This design was run with a modified .lib file in place of the original IHP SG13G2 PDK's. Gate delays, capacitances and power were changed (see the excerpt below), so these are not the results of the original IHP SG13G2. The PDK's .lef, .gds and wire RC files are unchanged.

**src/rtl/fwd_hazard_pkg.sv**
```systemverilog
// Shared encodings for fwd_hazard_ctrl: forwarding selects, FSM states and the
// layout of an in-flight producer tag {valid, we, reg, is_load}.
package fwd_hazard_pkg;

  localparam logic [1:0] SEL_RF    = 2'd0;
  localparam logic [1:0] SEL_MEMWB = 2'd1;
  localparam logic [1:0] SEL_EXMEM = 2'd2;

  typedef enum logic [1:0] {
    RUN      = 2'd0,
    LU_STALL = 2'd1,
    MEM_HOLD = 2'd2
  } state_t;

  // Bit positions inside a tag; valid and we sit above the RADDR_W-wide reg field.
  localparam int TAG_LOAD_BIT  = 0;
  localparam int TAG_REG_LSB   = 1;
  localparam int TAG_WE_OFS    = 1;
  localparam int TAG_VALID_OFS = 2;
  localparam int TAG_EXTRA     = 3;

  function automatic int tag_width(input int raddr_w);
    return raddr_w + TAG_EXTRA;
  endfunction

endpackage

```
**src/rtl/fwd_hazard_ctrl_src_sel.sv**
```systemverilog
// Per-source producer compare and EX operand select for fwd_hazard_ctrl.
// Behaviour depends on FWD_HAZARD_BYPASS_EN (forwarding) vs. stall-only default.
module fwd_src_sel
  import fwd_hazard_pkg::*;
#(
  parameter int DATA_W  = 16,
  parameter int RADDR_W = 3
) (
  input  logic                         id_valid,
  input  logic                         src_used,
  input  logic [RADDR_W-1:0]           src_reg,
  input  logic [RADDR_W+TAG_EXTRA-1:0] ex_tag,
  input  logic [RADDR_W+TAG_EXTRA-1:0] mem_tag,
  input  logic [RADDR_W+TAG_EXTRA-1:0] wb_tag,
  input  logic [1:0]                   cur_sel,
  input  logic [DATA_W-1:0]            rf_data,
  input  logic [DATA_W-1:0]            exmem_data,
  input  logic [DATA_W-1:0]            memwb_data,
  output logic                         stall_req,
  output logic [1:0]                   next_sel,
  output logic [DATA_W-1:0]            op_data
);

  localparam int VALID_BIT = RADDR_W + TAG_VALID_OFS;
  localparam int WE_BIT    = RADDR_W + TAG_WE_OFS;

  logic hit_ex;
  logic hit_mem;
  logic hit_wb;
  logic unused_bits;

  function automatic logic producer_hit(input logic [RADDR_W+TAG_EXTRA-1:0] tag,
                                        input logic [RADDR_W-1:0] rd);
    return tag[VALID_BIT] && tag[WE_BIT] && (tag[TAG_REG_LSB +: RADDR_W] == rd);
  endfunction

  assign hit_ex  = id_valid && src_used && producer_hit(ex_tag, src_reg);
  assign hit_mem = id_valid && src_used && producer_hit(mem_tag, src_reg);
  assign hit_wb  = id_valid && src_used && producer_hit(wb_tag, src_reg);

`ifdef FWD_HAZARD_BYPASS_EN
  // Only a load still in EX cannot be forwarded in time; everything else bypasses.
  assign stall_req   = hit_ex && ex_tag[TAG_LOAD_BIT];
  assign next_sel    = hit_ex ? SEL_EXMEM : (hit_mem ? SEL_MEMWB : SEL_RF);
  assign unused_bits = ^{hit_wb, mem_tag[TAG_LOAD_BIT], wb_tag[TAG_LOAD_BIT]};
`else
  assign stall_req   = hit_ex || hit_mem || hit_wb;
  assign next_sel    = SEL_RF;
  assign unused_bits = ^{ex_tag[TAG_LOAD_BIT], mem_tag[TAG_LOAD_BIT], wb_tag[TAG_LOAD_BIT]};
`endif

  always_comb begin
    case (cur_sel)
      SEL_EXMEM: op_data = exmem_data;
      SEL_MEMWB: op_data = memwb_data;
      default:   op_data = rf_data;
    endcase
  end

endmodule

```
**src/rtl/fwd_hazard_ctrl.sv**
```systemverilog
// Forwarding / hazard controller for a 5-stage pipeline: tracks producers in
// EX/MEM/WB and drives operand selects and stalls. Define FWD_HAZARD_BYPASS_EN for forwarding.
module fwd_hazard_ctrl
  import fwd_hazard_pkg::*;
#(
  parameter int DATA_W  = 16,
  parameter int RADDR_W = 3,
  parameter int NUM_SRC = 2
) (
  input  logic                        clk,
  input  logic                        rst,
  input  logic                        id_valid,
  input  logic [NUM_SRC-1:0]          id_src_used,
  input  logic [NUM_SRC*RADDR_W-1:0]  id_src_reg,
  input  logic                        id_we,
  input  logic                        id_is_load,
  input  logic [RADDR_W-1:0]          id_dst_reg,
  input  logic                        mem_busy,
  input  logic                        flush,
  input  logic [NUM_SRC*DATA_W-1:0]   ex_rf_data,
  input  logic [DATA_W-1:0]           exmem_data,
  input  logic [DATA_W-1:0]           memwb_data,
  output logic [NUM_SRC*DATA_W-1:0]   ex_op_data,
  output logic [2*NUM_SRC-1:0]        fwd_sel,
  output logic                        stall_id,
  output logic                        bubble_ex,
  output logic                        hold_all
);

  localparam int TAG_W = tag_width(RADDR_W);

  logic [TAG_W-1:0]     id_tag;
  logic [TAG_W-1:0]     ex_tag;
  logic [TAG_W-1:0]     mem_tag;
  logic [TAG_W-1:0]     wb_tag;
  logic [NUM_SRC-1:0]   stall_req;
  logic [2*NUM_SRC-1:0] sel_d;
  logic                 hazard;
  logic                 eff_flush;
  logic                 squash;
  logic                 pend_flush;
  state_t               state;
  state_t               state_next;

  assign id_tag = {id_valid, id_we, id_dst_reg, id_is_load};

  for (genvar g = 0; g < NUM_SRC; g++) begin : g_src
    fwd_src_sel #(
      .DATA_W (DATA_W),
      .RADDR_W(RADDR_W)
    ) u_sel (
      .id_valid  (id_valid),
      .src_used  (id_src_used[g]),
      .src_reg   (id_src_reg[g*RADDR_W +: RADDR_W]),
      .ex_tag    (ex_tag),
      .mem_tag   (mem_tag),
      .wb_tag    (wb_tag),
      .cur_sel   (fwd_sel[2*g +: 2]),
      .rf_data   (ex_rf_data[g*DATA_W +: DATA_W]),
      .exmem_data(exmem_data),
      .memwb_data(memwb_data),
      .stall_req (stall_req[g]),
      .next_sel  (sel_d[2*g +: 2]),
      .op_data   (ex_op_data[g*DATA_W +: DATA_W])
    );
  end

  // Outputs must act in the same cycle the hazard is seen, so they are decoded
  // from current inputs; the state records a hold so a latched flush lands on exit.
  always_comb begin
    hazard     = |stall_req;
    eff_flush  = flush | (pend_flush & (state == MEM_HOLD));
    hold_all   = 1'b0;
    stall_id   = 1'b0;
    bubble_ex  = 1'b0;
    state_next = RUN;
    if (!rst) begin
      if (mem_busy) begin
        hold_all   = 1'b1;
        stall_id   = 1'b1;
        state_next = MEM_HOLD;
      end else if (hazard && !eff_flush) begin
        stall_id   = 1'b1;
        bubble_ex  = 1'b1;
        state_next = LU_STALL;
      end
    end
  end

  assign squash = bubble_ex | eff_flush;

  always_ff @(posedge clk or posedge rst) begin
    if (rst) begin
      state      <= RUN;
      ex_tag     <= '0;
      mem_tag    <= '0;
      wb_tag     <= '0;
      fwd_sel    <= '0;
      pend_flush <= 1'b0;
    end else begin
      state <= state_next;
      if (hold_all) begin
        pend_flush <= pend_flush | flush;
      end else begin
        pend_flush <= 1'b0;
        ex_tag     <= squash ? '0 : id_tag;
        mem_tag    <= ex_tag;
        wb_tag     <= mem_tag;
        fwd_sel    <= squash ? '0 : sel_d;
      end
    end
  end

endmodule

```
**config.mk**
```make
export PLATFORM = ihp-sg13g2
export DESIGN_NAME = fwd_hazard_ctrl
export DESIGN_NICKNAME = d
export VERILOG_FILES = /design/src/rtl/fwd_hazard_pkg.sv /design/src/rtl/fwd_hazard_ctrl_src_sel.sv /design/src/rtl/fwd_hazard_ctrl.sv
export SDC_FILE = /design/constraint.sdc
export NUM_CORES = 1
export LEC_CHECK = 0
export BUFFER_PORTS_ARGS = -buffer_cell sg13g2_buf_2
export CORE_AREA = 20 20 131 134
export CTS_CLUSTER_SIZE = 7
export DETAILED_ROUTE_END_ITERATION = 10
export DIE_AREA = 0 0 151 154
export GPL_TIMING_DRIVEN = 1
export LIB_FILES = /design/modified/sg13g2_stdcell_typ_1p20V_25C.lib
export SYNTH_ARGS = -nofsm -noshare
export SYNTH_HDL_FRONTEND = slang
export SYNTH_HIERARCHICAL = 1
export SYNTH_SLANG_ARGS = --single-unit
```
**constraint.sdc**
```tcl
create_clock -name clk -period 0.94 [get_ports clk]
set_input_delay 0.047 -clock clk [delete_from_list [all_inputs] [get_ports clk]]
set_output_delay 0.047 -clock clk [all_outputs]
set_load 0.02 [all_outputs]
```
**ihp-sg13g2_excerpts/config.mk**
```make
# Some lines of ihp-sg13g2/config.mk
# The design's config.mk overrides what is set with ?=.
export DONT_USE_CELLS += \
sg13g2_lgcp_1 \
sg13g2_sighold \
sg13g2_slgcp_1 \
sg13g2_dfrbp_2
export CORE_MARGIN ?= 17.5
export PLACE_DENSITY ?= 0.65
export MIN_ROUTING_LAYER    ?= Metal2
export MAX_ROUTING_LAYER    ?= Metal5
```
**ihp-sg13g2_excerpts/tech.lef**
```lef
# Some lines of ihp-sg13g2/lef/sg13g2_tech.lef
LAYER Metal1
  TYPE ROUTING ;
  DIRECTION HORIZONTAL ;
  PITCH 0.42 ;
  WIDTH 0.16 ;
END Metal1
LAYER Metal2
  TYPE ROUTING ;
  DIRECTION VERTICAL ;
  PITCH 0.48 ;
  WIDTH 0.20 ;
END Metal2
LAYER Metal3
  TYPE ROUTING ;
  DIRECTION HORIZONTAL ;
  PITCH 0.42 ;
  WIDTH 0.20 ;
END Metal3
LAYER Metal4
  TYPE ROUTING ;
  DIRECTION VERTICAL ;
  PITCH 0.48 ;
  WIDTH 0.20 ;
END Metal4
LAYER Metal5
  TYPE ROUTING ;
  DIRECTION HORIZONTAL ;
  PITCH 0.42 ;
  WIDTH 0.20 ;
END Metal5
# Some lines of ihp-sg13g2/lef/sg13g2_stdcell.lef
SITE CoreSite
  CLASS CORE ;
  SIZE 0.48 BY 3.78 ;
END CoreSite
```
**ihp-sg13g2_excerpts/setRC.tcl**
```tcl
# Some lines of ihp-sg13g2/setRC.tcl
# Resistance in kohm and capacitance in pF, per um of wire. Final timing uses extracted values instead.
set_layer_rc -layer Metal2 -resistance 2.53519E-03 -capacitance 1.69121E-04
set_layer_rc -layer Metal3 -resistance 1.54329E-03 -capacitance 1.82832E-04
set_layer_rc -layer Metal4 -resistance 6.31424E-04 -capacitance 1.66454E-04
set_layer_rc -layer Metal5 -resistance 6.84051E-04 -capacitance 8.57431E-05
set_wire_rc -signal -resistance 2.07259E-03 -capacitance 1.73072E-04
set_wire_rc -clock -resistance 2.48603E-03 -capacitance 1.44812E-04
```
**ihp-sg13g2_excerpts/modified/cells.lib**
```liberty
/* modified .lib: these are not the original PDK's values */
/* An excerpt, not the whole library; the values are the modified ones that the flow read. It holds,
   for a selection of cell families, the type with the most instances after synthesis (run 1). It
   also covers part of the worst setup path after layout (run 1). Some of that path's arcs have
   their delay table, with only the index points near the path's slews and loads. Of an arc's
   conditions, only those that set its delay on the path are kept. Further tables are examples, with
   their first few index points only. Everything else is left out. */
/* /design/modified/sg13g2_stdcell_typ_1p20V_25C.lib (modified) */
library (sg13g2_stdcell_typ_1p20V_25C) {
  delay_model : table_lookup;
  capacitive_load_unit (1,pf);
  leakage_power_unit : "1pW";
  time_unit : "1ns";
  voltage_unit : "1V";
  nom_voltage : 1.2;
  power_lut_template (POWER_7x7ds1) {
    variable_1 : input_transition_time;
    variable_2 : total_output_net_capacitance;
  }
  lu_table_template (TIMING_DELAY_7x7ds1) {
    variable_1 : input_net_transition;
    variable_2 : total_output_net_capacitance;
  }
  power_lut_template (passive_POWER_7x1ds1) {
    variable_1 : input_transition_time;
  }
  cell (sg13g2_a21oi_1) {
    area : 9.072;
    cell_leakage_power : 289.627;
    pin (Y) {
      direction : "output";
      function : "!((A1*A2)+B1)";
      timing () {
        related_pin : "A1";
        timing_sense : negative_unate;
        timing_type : combinational;
        cell_rise (TIMING_DELAY_7x7ds1) {
          index_1 ("0.0186, 0.0966, 0.174");
          index_2 ("0.001, 0.0234");
          values ( \
            "0.0243933, 0.0929256", \
            "0.0377769, 0.109804", \
            "0.045103, 0.123995" \
          );
        }
      }
    }
    pin (A1) {
      direction : "input";
      capacitance : 0.0029235;
      rise_capacitance : 0.00289634;
      fall_capacitance : 0.00295066;
    }
    pin (A2) {
      direction : "input";
      capacitance : 0.00295801;
      rise_capacitance : 0.00300295;
      fall_capacitance : 0.00291307;
    }
    pin (B1) {
      direction : "input";
      capacitance : 0.00279194;
      rise_capacitance : 0.00286034;
      fall_capacitance : 0.00272356;
    }
  }
  cell (sg13g2_and2_1) {
    area : 9.072;
    cell_leakage_power : 205.039;
    pin (X) {
      direction : "output";
      function : "(A*B)";
      timing () {
        related_pin : "A";
        timing_sense : positive_unate;
        timing_type : combinational;
        cell_rise (TIMING_DELAY_7x7ds1) {
          index_1 ("0.0186, 0.0966, 0.174");
          index_2 ("0.001, 0.0234, 0.039");
          values ( \
            "0.0450823, 0.0918558, 0.121574", \
            "0.0669713, 0.114407, 0.144073", \
            "0.0813355, 0.129333, 0.159153" \
          );
        }
      }
    }
    pin (A) {
      direction : "input";
      capacitance : 0.00244086;
      rise_capacitance : 0.0024426;
      fall_capacitance : 0.00243911;
    }
    pin (B) {
      direction : "input";
      capacitance : 0.00243468;
      rise_capacitance : 0.00248592;
      fall_capacitance : 0.00238343;
    }
  }
  cell (sg13g2_buf_1) {
    area : 7.2576;
    cell_leakage_power : 258.142;
    pin (X) {
      direction : "output";
      function : "A";
    }
    pin (A) {
      direction : "input";
      capacitance : 0.00282924;
      rise_capacitance : 0.00286591;
      fall_capacitance : 0.00279256;
    }
  }
  cell (sg13g2_buf_2) {
    area : 9.072;
    pin (X) {
      direction : "output";
      function : "A";
      timing () {
        related_pin : "A";
        timing_sense : positive_unate;
        timing_type : combinational;
        cell_rise (TIMING_DELAY_7x7ds1) {
          index_1 ("0.0186, 0.0966");
          index_2 ("0.001, 0.0468");
          values ( \
            "0.0549469, 0.123678", \
            "0.0916382, 0.161429" \
          );
        }
      }
    }
    pin (A) {
      direction : "input";
      capacitance : 0.00327407;
      rise_capacitance : 0.00332875;
      fall_capacitance : 0.0032194;
    }
  }
  cell (sg13g2_dfrbpq_1) {
    area : 48.9888;
    cell_leakage_power : 898.508;
    pin (Q) {
      direction : "output";
      function : "IQ";
    }
    pin (CLK) {
      direction : "input";
      capacitance : 0.00290816;
      rise_capacitance : 0.00311782;
      fall_capacitance : 0.00266357;
      internal_power () {
        rise_power (passive_POWER_7x1ds1) {
          index_1 ("0.0186, 0.0966");
          values ( \
            "0.0134771, 0.0130058" \
          );
        }
      }
    }
    pin (D) {
      direction : "input";
      capacitance : 0.0014906;
      rise_capacitance : 0.00148001;
      fall_capacitance : 0.00150121;
    }
    pin (RESET_B) {
      direction : "input";
      capacitance : 0.00534099;
      rise_capacitance : 0.00535142;
      fall_capacitance : 0.0053323;
    }
    ff (IQ,IQN) {
      clear : "RESET_B'";
      clocked_on : "CLK";
      next_state : "D";
    }
  }
  cell (sg13g2_dfrbpq_2) {
    area : 50.8032;
    pin (Q) {
      direction : "output";
      function : "IQ";
      timing () {
        related_pin : "CLK";
        timing_sense : non_unate;
        timing_type : rising_edge;
        cell_fall (TIMING_DELAY_7x7ds1) {
          index_1 ("0.0186, 0.0966");
          index_2 ("0.001, 0.0468");
          values ( \
            "0.130101, 0.178752", \
            "0.159411, 0.208006" \
          );
        }
      }
    }
    pin (CLK) {
      direction : "input";
      capacitance : 0.00291801;
      rise_capacitance : 0.00312802;
      fall_capacitance : 0.002673;
    }
    pin (D) {
      direction : "input";
      capacitance : 0.00149444;
      rise_capacitance : 0.001484;
      fall_capacitance : 0.0015049;
    }
    pin (RESET_B) {
      direction : "input";
      capacitance : 0.00538726;
      rise_capacitance : 0.00539813;
      fall_capacitance : 0.00537819;
    }
    ff (IQ,IQN) {
      clear : "RESET_B'";
      clocked_on : "CLK";
      next_state : "D";
    }
  }
  cell (sg13g2_inv_1) {
    area : 5.4432;
    cell_leakage_power : 141.127;
    pin (Y) {
      direction : "output";
      function : "!(A)";
      timing () {
        related_pin : "A";
        timing_sense : negative_unate;
        timing_type : combinational;
        cell_rise (TIMING_DELAY_7x7ds1) {
          index_1 ("0.0186, 0.0966, 0.174");
          index_2 ("0.001, 0.0234, 0.039");
          values ( \
            "0.0137783, 0.0568809, 0.0858518", \
            "0.0266884, 0.0853439, 0.115469", \
            "0.0331377, 0.10789, 0.141529" \
          );
        }
      }
    }
    pin (A) {
      direction : "input";
      capacitance : 0.00372769;
      rise_capacitance : 0.00379496;
      fall_capacitance : 0.00366042;
    }
  }
  cell (sg13g2_mux2_1) {
    area : 18.144;
    cell_leakage_power : 330.094;
    pin (X) {
      direction : "output";
      function : "(!S*A0)+(S*A1)";
      timing () {
        related_pin : "A0";
        timing_sense : positive_unate;
        timing_type : combinational;
        cell_rise (TIMING_DELAY_7x7ds1) {
          index_1 ("0.0186, 0.0966, 0.174");
          index_2 ("0.001, 0.0234, 0.039");
          values ( \
            "0.0474351, 0.0898365, 0.116489", \
            "0.068758, 0.111359, 0.138069", \
            "0.083268, 0.126405, 0.153201" \
          );
        }
      }
      internal_power () {
        related_pin : "S";
        rise_power (POWER_7x7ds1) {
          index_1 ("0.0186, 0.0966");
          index_2 ("0.001, 0.0234, 0.039");
          values ( \
            "0.00825986, 0.00860621, 0.00863123", \
            "0.00817674, 0.00850552, 0.00855867" \
          );
        }
      }
    }
    pin (A0) {
      direction : "input";
      capacitance : 0.00283616;
      rise_capacitance : 0.00287947;
      fall_capacitance : 0.00279284;
    }
    pin (A1) {
      direction : "input";
      capacitance : 0.0029423;
      rise_capacitance : 0.00298544;
      fall_capacitance : 0.00289917;
    }
    pin (S) {
      direction : "input";
      capacitance : 0.00515132;
      rise_capacitance : 0.00519852;
      fall_capacitance : 0.00510411;
    }
  }
  cell (sg13g2_nand2b_1) {
    area : 9.072;
    cell_leakage_power : 334.407;
    pin (Y) {
      direction : "output";
      function : "!(!A_N*B)";
      internal_power () {
        related_pin : "B";
        rise_power (POWER_7x7ds1) {
          index_1 ("0.0186, 0.0966, 0.174");
          index_2 ("0.001, 0.0234");
          values ( \
            "0.00254635, 0.00273719", \
            "0.00236604, 0.00257279", \
            "0.00252855, 0.00249759" \
          );
        }
      }
    }
    pin (A_N) {
      direction : "input";
      capacitance : 0.00210765;
      rise_capacitance : 0.00213577;
      fall_capacitance : 0.00207952;
    }
    pin (B) {
      direction : "input";
      capacitance : 0.00284385;
      rise_capacitance : 0.00295509;
      fall_capacitance : 0.00273262;
    }
  }
  cell (sg13g2_nand3_1) {
    area : 9.072;
    pin (Y) {
      direction : "output";
      function : "!(A*B*C)";
      timing () {
        related_pin : "A";
        timing_sense : negative_unate;
        timing_type : combinational;
        cell_fall (TIMING_DELAY_7x7ds1) {
          index_1 ("0.0186, 0.0966");
          index_2 ("0.001, 0.0234, 0.039");
          values ( \
            "0.0228434, 0.0937264, 0.142119", \
            "0.0360987, 0.112882, 0.16155" \
          );
        }
      }
    }
    pin (A) {
      direction : "input";
      capacitance : 0.00270698;
      rise_capacitance : 0.0027408;
      fall_capacitance : 0.00267317;
    }
    pin (B) {
      direction : "input";
      capacitance : 0.00282892;
      rise_capacitance : 0.00292802;
      fall_capacitance : 0.00272983;
    }
    pin (C) {
      direction : "input";
      capacitance : 0.00280042;
      rise_capacitance : 0.00291423;
      fall_capacitance : 0.0026866;
    }
  }
  cell (sg13g2_nor2_1) {
    area : 7.2576;
    cell_leakage_power : 111.947;
    pin (Y) {
      direction : "output";
      function : "!(A+B)";
    }
    pin (A) {
      direction : "input";
      capacitance : 0.00301027;
      rise_capacitance : 0.00298206;
      fall_capacitance : 0.00303849;
    }
    pin (B) {
      direction : "input";
      capacitance : 0.00288987;
      rise_capacitance : 0.00296284;
      fall_capacitance : 0.00281689;
    }
  }
  cell (sg13g2_nor2_2) {
    area : 10.8864;
    pin (Y) {
      direction : "output";
      function : "!(A+B)";
      timing () {
        related_pin : "B";
        timing_sense : negative_unate;
        timing_type : combinational;
        cell_rise (TIMING_DELAY_7x7ds1) {
          index_1 ("0.0186, 0.0966");
          index_2 ("0.001, 0.0234");
          values ( \
            "0.0288866, 0.092365", \
            "0.047974, 0.123915" \
          );
        }
      }
    }
    pin (A) {
      direction : "input";
      capacitance : 0.00574529;
      rise_capacitance : 0.00570002;
      fall_capacitance : 0.00579055;
    }
    pin (B) {
      direction : "input";
      capacitance : 0.00554828;
      rise_capacitance : 0.00569361;
      fall_capacitance : 0.00540293;
    }
  }
  cell (sg13g2_nor4_2) {
    area : 21.7728;
    pin (Y) {
      direction : "output";
      function : "!(A+B+C+D)";
      timing () {
        related_pin : "C";
        timing_sense : negative_unate;
        timing_type : combinational;
        cell_rise (TIMING_DELAY_7x7ds1) {
          index_1 ("0.0186, 0.0966");
          index_2 ("0.001, 0.0468, 0.078");
          values ( \
            "0.0850853, 0.340851, 0.512382", \
            "0.107103, 0.365145, 0.537195" \
          );
        }
      }
    }
    pin (A) {
      direction : "input";
      capacitance : 0.00570129;
      rise_capacitance : 0.00563543;
      fall_capacitance : 0.00576715;
    }
    pin (B) {
      direction : "input";
      capacitance : 0.00565999;
      rise_capacitance : 0.00564281;
      fall_capacitance : 0.00567715;
    }
    pin (C) {
      direction : "input";
      capacitance : 0.00561534;
      rise_capacitance : 0.00564315;
      fall_capacitance : 0.00558753;
    }
    pin (D) {
      direction : "input";
      capacitance : 0.00547863;
      rise_capacitance : 0.00566149;
      fall_capacitance : 0.00529577;
    }
  }
  cell (sg13g2_o21ai_1) {
    area : 9.072;
    cell_leakage_power : 181.095;
    pin (Y) {
      direction : "output";
      function : "!((A1+A2)*B1)";
      timing () {
        related_pin : "A1";
        timing_sense : negative_unate;
        timing_type : combinational;
        cell_rise (TIMING_DELAY_7x7ds1) {
          index_1 ("0.0186, 0.0966, 0.174");
          index_2 ("0.001, 0.0234, 0.039");
          values ( \
            "0.0574837, 0.192319, 0.284646", \
            "0.0819995, 0.220188, 0.312758", \
            "0.0979402, 0.244038, 0.336947" \
          );
        }
      }
    }
    pin (A1) {
      direction : "input";
      capacitance : 0.00458531;
      rise_capacitance : 0.00471128;
      fall_capacitance : 0.00445933;
    }
    pin (A2) {
      direction : "input";
      capacitance : 0.00454322;
      rise_capacitance : 0.00479745;
      fall_capacitance : 0.00428898;
    }
    pin (B1) {
      direction : "input";
      capacitance : 0.0043651;
      rise_capacitance : 0.00448748;
      fall_capacitance : 0.00424271;
    }
  }
  cell (sg13g2_or2_2) {
    area : 10.8864;
    pin (X) {
      direction : "output";
      function : "(A+B)";
      timing () {
        related_pin : "B";
        timing_sense : positive_unate;
        timing_type : combinational;
        cell_rise (TIMING_DELAY_7x7ds1) {
          index_1 ("0.0186, 0.0966");
          index_2 ("0.001, 0.0468, 0.078");
          values ( \
            "0.0607914, 0.129786, 0.171976", \
            "0.0992252, 0.169188, 0.211457" \
          );
        }
      }
    }
    pin (A) {
      direction : "input";
      capacitance : 0.0033894;
      rise_capacitance : 0.00337323;
      fall_capacitance : 0.00340559;
    }
    pin (B) {
      direction : "input";
      capacitance : 0.00315141;
      rise_capacitance : 0.00322372;
      fall_capacitance : 0.00307908;
    }
  }
  cell (sg13g2_or3_1) {
    area : 12.7008;
    cell_leakage_power : 163.377;
    pin (X) {
      direction : "output";
      function : "(A+B+C)";
    }
    pin (A) {
      direction : "input";
      capacitance : 0.00358004;
      rise_capacitance : 0.00359464;
      fall_capacitance : 0.00356545;
    }
    pin (B) {
      direction : "input";
      capacitance : 0.00348813;
      rise_capacitance : 0.00353884;
      fall_capacitance : 0.00343741;
    }
    pin (C) {
      direction : "input";
      capacitance : 0.00331625;
      rise_capacitance : 0.00344916;
      fall_capacitance : 0.00318336;
    }
  }
  cell (sg13g2_tielo) {
    area : 7.2576;
    cell_leakage_power : 158.504;
    pin (L_LO) {
      direction : "output";
      function : "0";
    }
  }
  cell (sg13g2_xor2_1) {
    area : 14.5152;
    cell_leakage_power : 336.367;
    pin (X) {
      direction : "output";
      function : "(A^B)";
      timing () {
        related_pin : "A";
        timing_sense : positive_unate;
        timing_type : combinational;
        when : "!B";
        cell_fall (TIMING_DELAY_7x7ds1) {
          index_1 ("0.0186, 0.0966");
          index_2 ("0.001, 0.0234");
          values ( \
            "0.0815209, 0.138747", \
            "0.108421, 0.16659" \
          );
        }
      }
    }
    pin (A) {
      direction : "input";
      capacitance : 0.00557291;
      rise_capacitance : 0.00563924;
      fall_capacitance : 0.00550657;
    }
    pin (B) {
      direction : "input";
      capacitance : 0.00498154;
      rise_capacitance : 0.00506027;
      fall_capacitance : 0.00490282;
    }
  }
}
```
(results with the modified .lib)
[Use of the excerpt's cells after synthesis (run 1)]
Instances and area
  mux2_1: count 44, area of all instances 798.3 µm²
  nor2_1: count 36, area of all instances 261.3 µm²
  nand2b_1: count 33, area of all instances 299.4 µm²
  o21ai_1: count 33, area of all instances 299.4 µm²
  a21oi_1: count 32, area of all instances 290.3 µm²
  dfrbpq_1: count 25, area of all instances 1224.7 µm²
  xor2_1: count 18, area of all instances 261.3 µm²
  buf_1: count 12, area of all instances 87.1 µm²
  and2_1: count 10, area of all instances 90.7 µm²
  buf_2: count 2, area of all instances 18.1 µm²
  tielo: count 2, area of all instances 14.5 µm²
  inv_1: count 2, area of all instances 10.9 µm²
  or3_1: count 1, area of all instances 12.7 µm²
  or2_2: count 1, area of all instances 10.9 µm²
  nand3_1: count 1, area of all instances 9.1 µm²
  types not in the excerpt (9): count 40, area of all instances 495.3 µm²
  all cells: count 292, area of all instances 4184.0 µm²

[Slew, load and delay along the final worst setup path (run 1)]
Loads are pin plus wire capacitance. Wire resistance can move a delay away from a plain table lookup.
Start of the path
  path kind: register -> output
  clock arrival at the launching flip-flop: 0.1935 ns
Arc by arc
  dfrbpq_2: timing arc CLK to Q, transitions rise to fall, input wire delay 0.0000 ns, input transition 0.0437 ns, load 0.0179 pF, arc delay 0.1574 ns
  xor2_1: timing arc A to X, transitions fall to fall, input wire delay 0.0002 ns, input transition 0.0314 ns, load 0.0134 pF, arc delay 0.1175 ns
  nor4_2: timing arc C to Y, transitions fall to rise, input wire delay 0.0003 ns, input transition 0.0899 ns, load 0.0090 pF, arc delay 0.1500 ns
  nor3_2: timing arc C to Y, transitions rise to fall, input wire delay 0.0001 ns, input transition 0.1282 ns, load 0.0099 pF, arc delay 0.0604 ns
  nor2_2: timing arc B to Y, transitions fall to rise, input wire delay 0.0002 ns, input transition 0.0449 ns, load 0.0098 pF, arc delay 0.0617 ns
  or2_2: timing arc B to X, transitions rise to rise, input wire delay 0.0001 ns, input transition 0.0556 ns, load 0.0056 pF, arc delay 0.0861 ns
  nand3_1: timing arc A to Y, transitions rise to fall, input wire delay 0.0001 ns, input transition 0.0260 ns, load 0.0116 pF, arc delay 0.0579 ns
  nor2_2: timing arc B to Y, transitions fall to rise, input wire delay 0.0001 ns, input transition 0.0602 ns, load 0.0074 pF, arc delay 0.0590 ns
  buf_2: timing arc A to X, transitions rise to rise, input wire delay 0.0001 ns, input transition 0.0498 ns, load 0.0259 pF, arc delay 0.1070 ns
At the end point
  arrival time: 1.0519 ns
  data required time: 0.8930 ns
  setup slack: -0.1589 ns

(results with the modified .lib)
==> results of run 1 <==
-- metrics by stage --
stage               TNS, ps  total power [W]  std cells
detailed placement     -602          0.00276        430
global route          -1290          0.00343        452
CTS                    -849          0.00326        445
global placement       -238          0.00273        430
floorplan                 0          0.00232        287
finish                 -876          0.00329        452
-- report_power, final --
group / total (W) / switching, W / internal (W)
Sequential: 0.00172 / 0.0000537 / 0.00166
Clock: 0.000464 / 0.000221 / 0.000241
Combinational: 0.00111 / 0.000542 / 0.000566
Total: 0.00329 / 0.000817 / 0.00247
-- cell type report --
type | count | area, µm²
repair buffers | 182 | 1780
tie cells | 4 | 29.0
fillers | 766 | 6420
flip-flops and latches | 22 | 1090
clock buffers | 7 | 90.7
inverters | 2 | 10.9
multi-input cells | 235 | 2680
-- routing by layer --
layer | up-vias | part of all wire, % | GRT usage [%]
Metal3 | 38 | 48 | 10.7
Metal5 | - | 0.052 | 0
Metal4 | 3 | 1.7 | 0
Metal2 | 1059 | 51 | 14.9
Metal1 | 1320 | - | -
-- registers in the layout, summed over array words and instances, names as in the netlist --
| name | count |
|---|---|
| ex_tag | 5 |
| mem_tag | 5 |
| wb_tag | 5 |
| fwd_sel | 4 |
| state | 2 |
| pend_flush | 1 |
-- layout by cell type (no fill, tap or decap), drive strengths merged, types with 4 or more instances in the layout --
master,n
a21o,9
a21oi,32
and2,9
buf,183
dfrbpq,22
dlygate4sd3,6
mux2,42
nand2,8
nand2b,33
nor2,36
nor4,6
o21ai,33
tielo,4
xor2,18
-- worst max-delay path, stage by stage (launching register included) --
cell and delay [ps]:
dfrbpq_2 160, xor2_1 120, nor4_2 150, nor3_2 60, nor2_2 60, or2_2 90
nand3_1 60, nor2_2 60, buf_2 110
-- worst max-delay path by stage --
stage,start,end,depth (start not counted)
floorplan,ex_tag[3],state[0],7
global placement,ex_tag[2],ex_tag[1],7
detailed placement,ex_tag[1],ex_tag[5],7
CTS,mem_tag[1],bubble_ex,8
global route,mem_tag[3],bubble_ex,8
finish,mem_tag[3],bubble_ex,8
-- what timing repair did --
| action | in CTS | in global routing |
|---|---|---|
| gates resized for setup | 20 | 11 |
| setup buffers | 3 | 6 |
| hold endpoints to repair | 5 | 1 |
| endpoints found under the setup margin | 28 | 25 |
| hold buffers | 5 | 1 |
| pin swaps | 17 | 7 |
==> metrics.md, run 1 <==
| Metric | Value |
|---|---|
| Status | complete, but fails checks |
| Failing checks | setup timing |
| Metal2 wire length | 5820 µm |
| Worst setup SP type | flip-flop |
| Hold Vio Cnt, Final | 0 |
| Full die area | 23300 µm² |
| Leakage | 1130 nW |
| Starting density of the core | 32.9% |
| Total of max-cap violations | 0 |
| Clock tree root buffer cell | buf_4 |
| Num CTS Buffers | 5 |
| Critical Path RT | 890 ps |
| Worst R2R Setup Slack | -130 ps |
| Layout Utilization | 46.9% |
| Measured slew at the worst slew-check pin | 272 ps |
| Final Worst Setup Slack | -159 ps |
| Max-fanout violation count | 0 |
| Area of the core | 12100 µm² |
| Final WL | 11500 µm |
| Initial antenna violation count | 0 |
| Diodes inserted | 0 |
| Metal4 wire len | 198 µm |
| Dpl hpwl | 9770 µm |
| # rows | 29 |
| Port Buffer Count | 119 |
| CP Max Fanout | 3 |
| Clock tree from TritonCTS | done |
| Die Y | 154 µm |
| GRT Total Usage | 6.31% |
| Pwr Density | 579 nW/µm² |
| Hold crit path type | input pin to flip-flop |
| Fin Clk Skew | 5.38 ps |
| Num tapcells | 0 |
| Drt initial violations | 105 |
| Unrepaired setup endpoints after global routing | true |
| Sink Count | 22 |
| Placed Area | 5250 µm² |
| Vias in the first global route | 2514 |
| First-pass GRT wire length | 16500 µm |
| DR vias/cell | 5.35 |
| Slew Viols, Final | 0 |
| Min-delay src | rst |
| Tcrit/Tclk final | 117% |
| Peak supply drop | 0.00590 V |
| CTS clk-pin slew, worst paths | 50 ps |
| Gpl congestion | 0.520 |
| Number of synthesis warnings | 5 |
| Max_slew headroom | 89.1% |
| Avg Cell Area, Syn | 14.0 µm² |
| Setup CP Type | flip-flop to output pin |
| Fmax | 910 MHz |
| Largest net degree at the start of global routing | 9 |
| Synthesis-to-finish area growth | 42.8% |
| Worst r2r dst | ex_tag[1] |
| Arr. time, crit path | 1050 ps |
| Die W | 151 µm |
| Design area | 5680 µm² |
| H-tree lvl count | 2 |
| Setup WS pre-CTS | -117 ps |
| Final hold slack | 38.1 ps |
| Reg2Reg Launch Point | mem_tag[3] |
| Hold depth | 4 |
| Num ports | 121 |
| Routed Antenna Nets | 0 |
| Final-report setup violation count | 7 |
| Cells after Synth | 285 |
| First-pass DRT Iterations | 5 |
| Final Net Count | 534 |
| Final min period | 1100 ps |
| Share of layout cells above drive strength 1 | 35.6% |
| DRC viols | 0 |
| WL Metal3 | 5490 µm |
| Routed via count | 2420 |
| Mapped cell area | 3980 µm² |
| Total gr overflow | 0 |
| Critical path capture point type | output pin |
| Routed WL per cell | 25.5 µm |
| Bufs on Longest Clock Path | 2 |
| FF-to-FF path depth | 9 |
| Worst Hold End | state[0] |
| Worst-Skew Late Latency | 190 ps |
(Power assumes the default switching activity.)
==> run 2, diff against run 1 <==
--- a/constraint.sdc
+++ b/constraint.sdc
@@ -3,2 +3,2 @@
 set_output_delay 0.047 -clock clk [all_outputs]
-set_load 0.02 [all_outputs]
+set_load 0.005 [all_outputs]
(results with the modified .lib)
==> run 2 against run 1 <==
Clock skew is 2.2 ps lower. Clock power fell by 0.9%. Count of clock-buffer cells in the layout unchanged. Total power fell by 4.4%. Design area shrank 1.7%. The run still ends with setup timing unresolved. Hold slack got worse by 2.6 ps. Via count fell by 1.1%. Sequential power hardly changed. Sequential cell count did not move. Critical path depth grew 1.
==> metrics.md, run 2 (same netlist as run 1, synthesis figures left out) <==
| Metric | Value |
|---|---|
| Fmax | 888 MHz |
| Design area | 5580 µm² |
| Total of max-cap violations | 0 |
| Buf/Inv on CP | 2 |
| Critical Path Most Common Cell | nor2_2 |
| Full die area | 23300 µm² |
| Dpl hpwl | 9640 µm |
| FF-to-FF path depth | 8 |
| Peak supply drop | 0.00743 V |
| Setup CP Type | flip-flop to output pin |
| Hold crit path type | input pin to flip-flop |
| Worst R2R Setup Slack | -100 ps |
| Tcrit/Tclk final | 120% |
| Num ports | 121 |
| Worst Hold End | pend_flush |
| Fill cell count | 774 |
| Final WL | 11200 µm |
| Final Worst Setup Slack | -186 ps |
| Clock tree from TritonCTS | done |
| Final min period | 1130 ps |
| Num CTS Buffers | 5 |
| Worst-Skew Late Latency | 190 ps |
| Synthesis-to-finish area growth | 40.4% |
| Routed WL per cell | 24.8 µm |
| Pwr Density | 563 nW/µm² |
| Routed Antenna Nets | 0 |
| Die W | 151 µm |
| Diodes inserted | 0 |
| Die Y | 154 µm |
| Critical Path RT | 890 ps |
| Max-fanout violation count | 0 |
| Worst setup SP type | flip-flop |
| Sink Count | 22 |
| Critical path capture point type | output pin |
| Reg2Reg Launch Point | ex_tag[2] |
| Slowest cell delay on critical path | 160 ps |
| Slew Viols, Final | 0 |
| Placed Area | 5250 µm² |
| H-tree lvl count | 2 |
| Setup WS pre-CTS | -76.7 ps |
| CTS clk-pin slew, worst paths | 40 ps |
| Clock tree root buffer cell | buf_4 |
| Metal2 wire length | 5590 µm |
| DR vias/cell | 5.28 |
| Fin Clk Skew | 3.20 ps |
| Arr. time, crit path | 1080 ps |
| CP cell instances | xor2_1 > nor4_2 > nor3_2 > nor2_2 > buf_1 > or2_2 > nand3_1 > nor2_2 > buf_2 |
| Starting density of the core | 32.9% |
| Drt initial violations | 95 |
| WL Metal3 | 5480 µm |
| Most frequent cells in the layout | buf_2, buf_1, mux2_1 |
| Final Net Count | 535 |
| Min-delay src | flush |
| Final-report setup violation count | 8 |
| Port Buffer Count | 119 |
| Measured slew at the worst slew-check pin | 240 ps |
| Share of layout cells above drive strength 1 | 34.2% |
| Commonest non-fill, non-tap cell in the layout | buf_2 |
| Status | complete, but fails checks |
| Hold depth | 3 |
| Top Registers | ex_tag: 5 flops, mem_tag: 5 flops, wb_tag: 5 flops |
| Worst path slowest cell | dfrbpq_2 |
| Largest net degree at the start of global routing | 9 |
| Leakage | 1140 nW |
| CP Max Fanout | 3 |
| Initial antenna violation count | 0 |
| Hold Vio Cnt, Final | 0 |
| # rows | 29 |
| GRT Total Usage | 6.26% |
| DRC viols | 0 |
| Num tapcells | 0 |
| Bufs on Longest Clock Path | 2 |
| Vias in the first global route | 2496 |
| Worst r2r dst | ex_tag[5] |
| Total gr overflow | 0 |
| Area of the core | 12100 µm² |
| Max_slew headroom | 90.4% |
| Total power | 0.00315 W |
| First-pass GRT wire length | 16400 µm |
| Unrepaired setup endpoints after global routing | true |
| First-pass DRT Iterations | 4 |
| Gpl congestion | 0.524 |
| Metal4 wire len | 165 µm |
| Routed via count | 2393 |
| Failing checks | setup timing |
| Largest delay share family, worst path | simple AND/OR/NAND/NOR gates |
run 2: cell count changes in the layout (fill, tap and decap cells not counted):
cell	change
buf_1	+6
dfrbpq_2	+3
nor4_2	-2
nor3_2	-1
buf_8	-5
nor2_2	-1
nor3_1	+1
buf_2	-1
dfrbpq_1	-3
nor2_1	+1
buf_4	+1
nor4_1	+2
run 2: worst max-delay path by stage:
stage | startpoint | endpoint | slack, ps | cells after the start
after floorplan | ex_tag[1] | ex_tag[1] | 30 | 8
after global placement | wb_tag[3] | ex_tag[1] | -30 | 7
after detailed placement | ex_tag[3] | ex_tag[5] | -80 | 7
after CTS | wb_tag[1] | bubble_ex | -170 | 9
after global routing | ex_tag[3] | bubble_ex | -270 | 9
final | ex_tag[3] | bubble_ex | -190 | 9
run 2: stage by stage:
stage               utilization (%)  setup TNS (ps)  cells  hold WS (ps)
floorplan                         -               0    287           107
global placement               43.4            -146    432           179
detailed placement             43.4            -434    432           179
CTS                            45.7            -847    447          23.0
global route                   46.1           -1340    453          29.8
finish                         46.1            -837    453          35.5
run 2: tightest hold or removal path, stage by stage:
cell     delay (ps)
buf_2            70
o21ai_1          50
inv_1            20
run 2: final cells by class:
| class | instances | area [µm²] | share of cell area (%) |
|---|---|---|---|
| Clock buffer | 7 | 90.7 | 1.62 |
| Inverter | 2 | 10.9 | 0.195 |
| Multi-Input combinational cell | 235 | 2650 | 47.4 |
| Sequential cell | 22 | 1100 | 19.6 |
| Tie cell | 4 | 29.0 | 0.520 |
| Timing Repair Buffer | 183 | 1710 | 30.6 |
run 2: power breakdown:
part	internal [W]	switching [W]	total (W)
logic	0.000538	0.000423	0.000961
registers	0.00167	0.0000553	0.00172
clock network	0.000241	0.000218	0.000460
total	0.00245	0.000696	0.00315
run 2: what timing repair did:
action                     CTS  global route
gates resized for setup     16             3
hold buffers                 6             0
setup endpoints to repair   22            17
setup buffers                2             7
hold endpoints to repair     6             0
pin swaps                   10             9
run 2: per-layer routing:
metal | up-vias | global-route usage, % | part of all wire (%)
Metal1 | 1321 | - | -
Metal2 | 1044 | 14.4 | 50
Metal3 | 28 | 10.9 | 49
Metal4 | 0 | 0 | 1.5
Metal5 | - | 0 | 0
==> run 3, diff against run 2 <==
Settings changed: ABC_AREA set to 1, CORE_AREA 20 20 131 134 to 20 20 129 132, DIE_AREA 0 0 151 154 to 0 0 149 152.
(results with the modified .lib)
==> run 3 against run 2 <==
The flow now finishes without violations. Total power is 6.5% lower. Sequential power about the same. Register-to-register slack improved by 340 ps. Combinational power shrank 20%. Non-clock buffer count down 41. Maximum frequency up 34%. Critical path type unchanged. Largest cell class unchanged. Highest routed layer unchanged.
==> metrics.md, run 3 <==
| Metric | Value |
|---|---|
| Avg Cell Area, Syn | 10.9 µm² |
| H-tree lvl count | 2 |
| CTS clk-pin slew, worst paths | 40 ps |
| Dpl hpwl | 9140 µm |
| First-pass DRT Iterations | 4 |
| Diodes inserted | 0 |
| Area of the core | 11500 µm² |
| Num tapcells | 0 |
| Sink Count | 22 |
| Vias in the first global route | 2367 |
| Cells after Synth | 350 |
| DRC viols | 0 |
| Full die area | 22600 µm² |
| Worst-Skew Late Latency | 190 ps |
| GRT Total Usage | 6.41% |
| Port Buffer Count | 119 |
| Fill cell count | 783 |
| Hold crit path type | input pin to flip-flop |
| Unrepaired setup endpoints after global routing | false |
| Routed WL per cell | 21.8 µm |
| Status | finished clean |
| Total of max-cap violations | 0 |
| Measured slew at the worst slew-check pin | 199 ps |
| Worst setup SP type | flip-flop |
| Mapped cell area | 3830 µm² |
| CP Max Fanout | 4 |
| Bufs on Longest Clock Path | 2 |
| Clock tree root buffer cell | buf_4 |
| Most frequent cells in the layout | nand2_1, buf_2, nand3_1 |
| Clock tree from TritonCTS | done |
| Final Net Count | 569 |
| Routed via count | 2391 |
| Drt initial violations | 67 |
| Top Registers | ex_tag: 5 flops, mem_tag: 5 flops, wb_tag: 5 flops |
| Critical path startpoint | mem_tag[5] |
| Gpl congestion | 0.609 |
| Initial antenna violation count | 0 |
| Largest net degree at the start of global routing | 9 |
| Commonest non-fill, non-tap cell in the layout | nand2_1 |
| Num CTS Buffers | 5 |
| Final-report setup violation count | 0 |
| Setup WS pre-CTS | 220 ps |
| Die Y | 152 µm |
| Design area | 4940 µm² |
| Share of layout cells above drive strength 1 | 33.1% |
| Die W | 149 µm |
| Reg2Reg Launch Point | ex_tag[3] |
| Min-delay src | id_dst_reg[1] |
| Placed Area | 4800 µm² |
| Seq. cell area | 1090 µm² |
| Setup CP Type | flip-flop to output pin |
| Critical Path RT | 890 ps |
| Setup Buffers After CTS | 0 |
| Arr. time, crit path | 790 ps |
| Routed Antenna Nets | 0 |
| Fin Clk Skew | 0.980 ps |
| Final WL | 10600 µm |
| Num ports | 121 |
| Setup TNS | 0 ps |
| First-pass GRT wire length | 16300 µm |
| Final Worst Setup Slack | 99.1 ps |
| Max_slew headroom | 92.1% |
| Leakage | 1130 nW |
| Tcrit/Tclk final | 89.5% |
| DR vias/cell | 4.91 |
| Hold Vio Cnt, Final | 0 |
| Total gr overflow | 0 |
| Slew Viols, Final | 0 |
| # rows | 28 |
| Critical path capture point type | output pin |
| Multi-input logic area | 2180 µm² |
| Number of synthesis warnings | 5 |
| Fmax | 1190 MHz |
| Final min period | 841 ps |
| Max-fanout violation count | 0 |
| Pwr Density | 595 nW/µm² |
| Peak supply drop | 0.0165 V |
| Starting density of the core | 33.4% |
| Synthesis-to-finish area growth | 28.9% |
[run 3: layout make-up]
cell class                      instances  area share (%)
Multi-Input combinational cell        268            44.1
Timing Repair Buffer                  142            25.6
Sequential cell                        22            22.0
Inverter                               44            5.80
Clock buffer                            7            1.84
Tie cell                                4           0.588
[run 3: path summary, 6_finish.rpt]
kind,to,slack (ps),cells after the start
worst max-delay path,bubble_ex,100,13
worst min-delay path,ex_tag[2],10,4
worst max register to register,ex_tag[3],240,11
worst min register to register,ex_tag[5],220,2
max in group asynchronous,fwd_sel[0],630,3
min in group asynchronous,state[0],60,2
[run 3: report_power, final]
part           switching, W  internal, W  total (W)
combinational      0.000381     0.000392   0.000773
clock              0.000208     0.000241   0.000450
sequential        0.0000566      0.00166    0.00172
[run 3: critical path: stages (launching register included)]
cell	delay (ps)
dfrbpq_1	160
nand2_1	30
inv_1	20
nand2_1	20
a21oi_1	40
nand2_1	30
nand3_1	30
nand2_1	30
inv_1	20
inv_1	20
a21oi_1	60
nand3_1	50
inv_1	30
buf_2	70
[run 3: metal layers]
layer | vias to the layer above | part of all wire [%] | wire length (µm) | global-route usage [%]
Metal5 | - | 0 | 0 | 0
Metal4 | 0 | 1.6 | 168 | 0.159
Metal3 | 32 | 37 | 3900 | 8.55
Metal2 | 1007 | 62 | 6540 | 18.0
Metal1 | 1352 | - | - | -
[run 3: per-stage QoR]
| stage | total power (W) | utilization [%] | instances | hold slack, ps |
|---|---|---|---|---|
| 2_1_floorplan | 0.00217 | - | 352 | 117 |
| 3_3_place_gp | 0.00249 | 41.8 | 478 | 190 |
| 3_5_place_dp | 0.00250 | 41.8 | 478 | 193 |
| 4_1_cts | 0.00295 | 42.9 | 487 | 6.43 |
| 5_1_grt | 0.00309 | 43.0 | 487 | 2.33 |
| 6_report | 0.00294 | 43.0 | 487 | 12.7 |
[run 3: timing repair]
item                                    CTS  global route
resized for setup                         0             6
endpoints found under the setup margin    0             1
hold buffers                              2             0
hold endpoints to repair                  1             0
